[config.mk]
export PLATFORM = ihp-sg13g2
export DESIGN_NAME = rfrac_conv18_16_stg2
export DESIGN_NICKNAME = d
export VERILOG_FILES = /design/src/rtl/rfrac_conv18_16_stg2.sv
export SDC_FILE = /design/constraint.sdc
export NUM_CORES = 2
export LEC_CHECK = 0
export BUFFER_PORTS_ARGS = -buffer_cell sg13g2_buf_2
export CAP_MARGIN = 20
export CELL_PAD_IN_SITES_DETAIL_PLACEMENT = 0
export CELL_PAD_IN_SITES_GLOBAL_PLACEMENT = 2
export CORE_UTILIZATION = 44
export CTS_CLUSTER_SIZE = 5
export DETAILED_ROUTE_END_ITERATION = 7
export PLACE_DENSITY = 0.95
export SLEW_MARGIN = 10
export SYNTH_ARGS = -nofsm -noshare
export SYNTH_HDL_FRONTEND = slang
export SYNTH_SLANG_ARGS = --single-unit
[constraint.sdc]
create_clock -name clk -period 25.1 [get_ports clk]
set_clock_uncertainty 0.1 [all_clocks]
set_input_delay 6.275 -clock clk [delete_from_list [all_inputs] [get_ports clk]]
set_output_delay 6.275 -clock clk [all_outputs]
set_load 0.02 [all_outputs]
[src/rtl/rfrac_conv18_16_stg2.sv]
// rtl/rfrac_conv18_16_stg2.sv - MRC stage 2: D3 = A3, A_j' = ((A_j - A3) mod M_j) * M3^-1 mod M_j.
// Optional residue range checking is built when RFRAC_RES_CHK_EN is defined.
module rfrac_conv18_16_stg2 #(
   parameter int M3   = 78125,
   parameter int M4   = 131072,
   parameter int M5   = 177147,
   parameter int M6   = 117649,
   parameter int INV4 = 83621,
   parameter int INV5 = 159896,
   parameter int INV6 = 22816
) (
   input  logic        clk,
   input  logic        reset,
   input  logic [17:0] mr_A3_in,
   input  logic [17:0] mr_A4_in,
   input  logic [17:0] mr_A5_in,
   input  logic [17:0] mr_A6_in,
   input  logic        in_valid,
   output logic        in_ready,
   output logic [17:0] mr_A4_out,
   output logic [17:0] mr_A5_out,
   output logic [17:0] mr_A6_out,
   output logic [17:0] mr_D3_out,
   output logic        out_valid,
   input  logic        out_ready,
   output logic        err_out,
   output logic        err_sticky
);

   if (M4 < M3 || M5 < M3 || M6 < M3 ||
       M4 >= (1 << 18) || M5 >= (1 << 18) || M6 >= (1 << 18)) begin : g_bad_modulus
      $error("rfrac_conv18_16_stg2: lane modulus out of range");
   end

   localparam logic [2:0][17:0] MJ   = {18'(M6), 18'(M5), 18'(M4)};
   localparam logic [2:0][17:0] INVJ = {18'(INV6), 18'(INV5), 18'(INV4)};

   logic [2:0][17:0] a_in;
   logic             ce;
   logic             err_in;

   logic [3:0]       v_q, v_d;
   logic [3:0]       err_q, err_d;
   logic [3:0][17:0] a3_q, a3_d;
   logic [2:0][17:0] dif_q, dif_d;
   logic [2:0][35:0] prod_q, prod_d;
   logic [2:0][35:0] prod3_q, prod3_d;
   logic [2:0][17:0] quo_q, quo_d;
   logic [2:0][17:0] res_q, res_d;
   logic             sticky_q, sticky_d;

   assign a_in = {mr_A6_in, mr_A5_in, mr_A4_in};
   assign ce   = !v_q[3] || out_ready;

   always_comb begin
      err_in = 1'b0;
`ifdef RFRAC_RES_CHK_EN
      err_in = (mr_A3_in >= 18'(M3));
      for (int j = 0; j < 3; j++) begin
         if (a_in[j] >= MJ[j]) err_in = 1'b1;
      end
`endif
   end

   always_comb begin
      v_d      = v_q;
      err_d    = err_q;
      a3_d     = a3_q;
      dif_d    = dif_q;
      prod_d   = prod_q;
      prod3_d  = prod3_q;
      quo_d    = quo_q;
      res_d    = res_q;
      sticky_d = sticky_q || (v_q[3] && err_q[3]);
      if (ce) begin
         v_d   = {v_q[2:0], in_valid};
         err_d = {err_q[2:0], err_in};
         a3_d  = {a3_q[2:0], mr_A3_in};
         for (int j = 0; j < 3; j++) begin
            // Wrap branch relies on 18-bit modular arithmetic; the true result is < M_j.
            if (a_in[j] >= mr_A3_in) dif_d[j] = a_in[j] - mr_A3_in;
            else                     dif_d[j] = a_in[j] + MJ[j] - mr_A3_in;
            prod_d[j]  = 36'(dif_q[j]) * 36'(INVJ[j]);
            // Quotient is below INV_j for legal inputs, so it fits in 18 bits.
            quo_d[j]   = 18'(prod_q[j] / 36'(MJ[j]));
            prod3_d[j] = prod_q[j];
            res_d[j]   = 18'(prod3_q[j] - 36'(quo_q[j]) * 36'(MJ[j]));
         end
      end
   end

   always_ff @(posedge clk) begin
      if (reset) begin
         v_q      <= '0;
         err_q    <= '0;
         a3_q     <= '0;
         dif_q    <= '0;
         prod_q   <= '0;
         prod3_q  <= '0;
         quo_q    <= '0;
         res_q    <= '0;
         sticky_q <= 1'b0;
      end else begin
         v_q      <= v_d;
         err_q    <= err_d;
         a3_q     <= a3_d;
         dif_q    <= dif_d;
         prod_q   <= prod_d;
         prod3_q  <= prod3_d;
         quo_q    <= quo_d;
         res_q    <= res_d;
         sticky_q <= sticky_d;
      end
   end

   assign in_ready   = ce;
   assign out_valid  = v_q[3];
   assign mr_A4_out  = res_q[0];
   assign mr_A5_out  = res_q[1];
   assign mr_A6_out  = res_q[2];
   assign mr_D3_out  = a3_q[3];
   assign err_out    = err_q[3];
   assign err_sticky = sticky_q;

endmodule

==> impl_results.md <==
- GR peak layer: Metal2
- Mux contribution to synthesized area: 0.0261
- Layout area overhead: -2.68%
- Compound-Gate Fraction of Synth Area: 0.221
- Final hold vios: 0
- Non-Filler Instances: 10000
- Hold Buf Count CTS: 0
- Max-slew headroom: 0.727
- Slowest-stage cell, CP: a221oi_1
- Area post-placement: 109000 µm²
- Vias in the first global route: 64100
- Initial antenna violation count: 0
- Metal4 usage: 0.00233
- Core area: 262000 µm²
- #FFs+latches synth: 340
- Crit path DAT: 20.68 ns
- RSZ-0062 raised after global routing: false
- Well tap count: 0
- Post-synthesis cell count: 10400
- Achievable Freq: 48.6 MHz
- Tmin final: 20.56 ns
- Simple-gate share of the synthesized area: 0.317
- CP Class: reg2reg
- Total Routing Usage GR: 0.106
- Layout fillers: 17100
- DIE AREA: 302000 µm²
- Metal2 Usage GRT: 0.253
- XOR/XNOR share of the synthesized area: 0.145
- DR iter-0 viols: 4205
- Final Cycle Share: 0.819
- Max-Cap Viols: 0
- Worst setup EP type: flop
- Final-report max-slew violation count: 0
- Post-CTS Setup Bufs: 0
- Worst stage delay on the critical path: 0.64 ns
- Most used cell, CP: a221oi_1
- Chip Width: 550 µm
- DR vias: 65500
- DP HPWL: 211 mm
- I/O Pins: 152
- Ant. Diodes: 0
- Placer Congestion: 0.521
- Initial DRT Pass Iterations: 5
- Largest family of logic cells by synthesized area: simple AND/OR/NAND/NOR gates
- # rows: 135
- Register area share after synthesis: 0.143
- DRT Wirelength: 256 mm
- Fin Setup TNS: 0 ns
- Gr ovfl total: 0
- Vias/cell: 6.53
- Clock Latency Late Sink: 0.36 ns
- Startpoint Class: flop
- Final Cell Area: 113000 µm²
- CTS max path bufs: 3
- Status: complete, but fails checks
- WP data required: 25.22 ns
- CTS HTree Levels: 4
- Failing checks: fanout limit
- Metal3 Use GR: 0.177
- WL/cell: 25.5 µm
- Reg-to-reg slack, setup: 4.54 ns
- Initial cell density of the core: 0.444
- CTS Buf Count: 86
- Distinct cells, synth: 46
- Mean Syn Cell Area: 11.2 µm²
- Family with the most delay on the worst path: compound AO/OA/AOI/OAI gates
- CP max FO: 8
- Clk pin slew, worst setup/hold paths: 0.03 ns
- Die H: 550 µm
- Clock Sinks: 340
- Slew at the pin closest to its max-slew limit: 0.685 ns
- DR DRC count: 0
- Share of cells above drive strength 1: 0.0369
- YS warnings: 1
- Max-fanout violation count: 1
- Final setup vio count: 0
- IO buf count: 147
- Antenna viol nets, final: 0
- Predominant post-synthesis flop cell: dfrbpq_1
- Cell Area, Synth: 117000 µm²
- Post-CTS Resized: 0
- Worst hold path class: reg2reg
- Largest net degree at the start of global routing: 17
- CTS tree: done
- Placed cells: 9928
- WHS: 0.188 ns
- Final Net Count: 10100
- First-pass GRT wire length: 406 mm
- CTS root buf: buf_16
- CP Buf/Inv Count: 12
## flip-flops by register name, summed over array words and instances (netlist names)
signal	cells
mr_D3_out	18
prod3_q	45
mr_A6_out	18
prod_q	78
a3_q	54
mr_A5_out	18
dif_q	53
mr_A4_out	17
quo_q	35
v_q	4
## tightest hold or removal path: cells and delay by family, from the launching register on
kind             cells  cell delay (ns)
flip-flops           1             0.17
AO/OA/AOI/OAI        1             0.05
AND/OR/NAND/NOR      1             0.03
## cells in the mapped netlist (9+ instances only)
| cell type | count | area, µm² |
|---|---|---|
| or2_1 | 131 | 1190 |
| nand2_2 | 13 | 142 |
| mux2_1 | 157 | 2850 |
| and3_2 | 9 | 114 |
| nand2_1 | 1285 | 9330 |
| buf_2 | 229 | 2080 |
| a21oi_2 | 33 | 479 |
| nand2b_1 | 254 | 2300 |
| nor3_1 | 339 | 3080 |
| and4_1 | 40 | 581 |
| nor2b_1 | 202 | 1830 |
| dfrbpq_1 | 340 | 16700 |
| xor2_1 | 273 | 3960 |
| and3_1 | 66 | 838 |
| a21o_2 | 9 | 131 |
| nand4_1 | 100 | 1090 |
| or4_1 | 43 | 624 |
| nor2_1 | 1101 | 7990 |
| or3_1 | 60 | 762 |
| a21o_1 | 250 | 3180 |
| a22oi_1 | 174 | 1890 |
| buf_8 | 110 | 2590 |
| and2_1 | 229 | 2080 |
| buf_1 | 870 | 6310 |
| o21ai_1 | 834 | 7570 |
| xnor2_1 | 888 | 12900 |
| nor4_1 | 75 | 816 |
| nand3_1 | 296 | 2690 |
| nor3_2 | 15 | 245 |
| nor4_2 | 17 | 370 |
| inv_1 | 294 | 1600 |
| a221oi_1 | 241 | 3500 |
| a21oi_1 | 989 | 8970 |
| buf_4 | 323 | 4690 |
| nand3b_1 | 50 | 635 |
## layout by cell type, fill, tap and decap left out, drive strengths merged, types with 257 or more instances in the layout
cell type  count
tiehi        340
nand2       1298
a21o         259
inv          302
dfrbpq       340
a21oi       1022
xnor2        888
nor3         354
nand2b       257
nor2        1109
xor2         273
buf          845
nand3        296
o21ai        834
## layout make-up
| cell class | instances | area [µm²] | area share |
|---|---|---|---|
| Clock buffer | 98 | 4420 | 0.0390 |
| Clock inverter | 2 | 10.9 | 0.0000960 |
| Inverter | 300 | 1640 | 0.0145 |
| Multi-Input combinational cell | 8198 | 82500 | 0.727 |
| Sequential cell | 340 | 16700 | 0.147 |
| Tie cell | 343 | 2490 | 0.0219 |
| Timing Repair Buffer | 747 | 5690 | 0.0501 |
## per-layer routing
layer / vias up / wire, µm
Metal5: - / 295
Metal1: 33500 / -
Metal3: 1781 / 116000
Metal2: 30100 / 128000
Metal4: 30 / 10400
## stage by stage
step                       util  worst slack (ns)
final                     0.432              4.54
after global routing      0.432              2.81
after CTS                 0.432              4.89
after detailed placement  0.415              4.97
after global placement    0.415              5.23
after floorplan               -             11.29
## worst paths after layout
path                                                start                         to  cells past startpoint
worst min register to register  mr_A4_out[4]$_SDFFE_PP0P_  mr_A4_out[4]$_SDFFE_PP0P_                      2
worst max register to register    prod_q[64]$_SDFFE_PP0P_     quo_q[18]$_SDFFE_PP0P_                     86
worst max-delay path              prod_q[64]$_SDFFE_PP0P_     quo_q[18]$_SDFFE_PP0P_                     86
worst min-delay path            mr_A4_out[4]$_SDFFE_PP0P_  mr_A4_out[4]$_SDFFE_PP0P_                      2
## logic make-up after synthesis
group                  after synthesis
XOR/XNOR                          1161
multiplexers                       165
other                                2
buffers and inverters             1833
AO/OA/AOI/OAI                     2530
flip-flops                         340
AND/OR/NAND/NOR                   4342
Power is left out: the tool's default activity adds up to more than one toggle a clock period on the data nets, which glitch-free logic cannot reach.
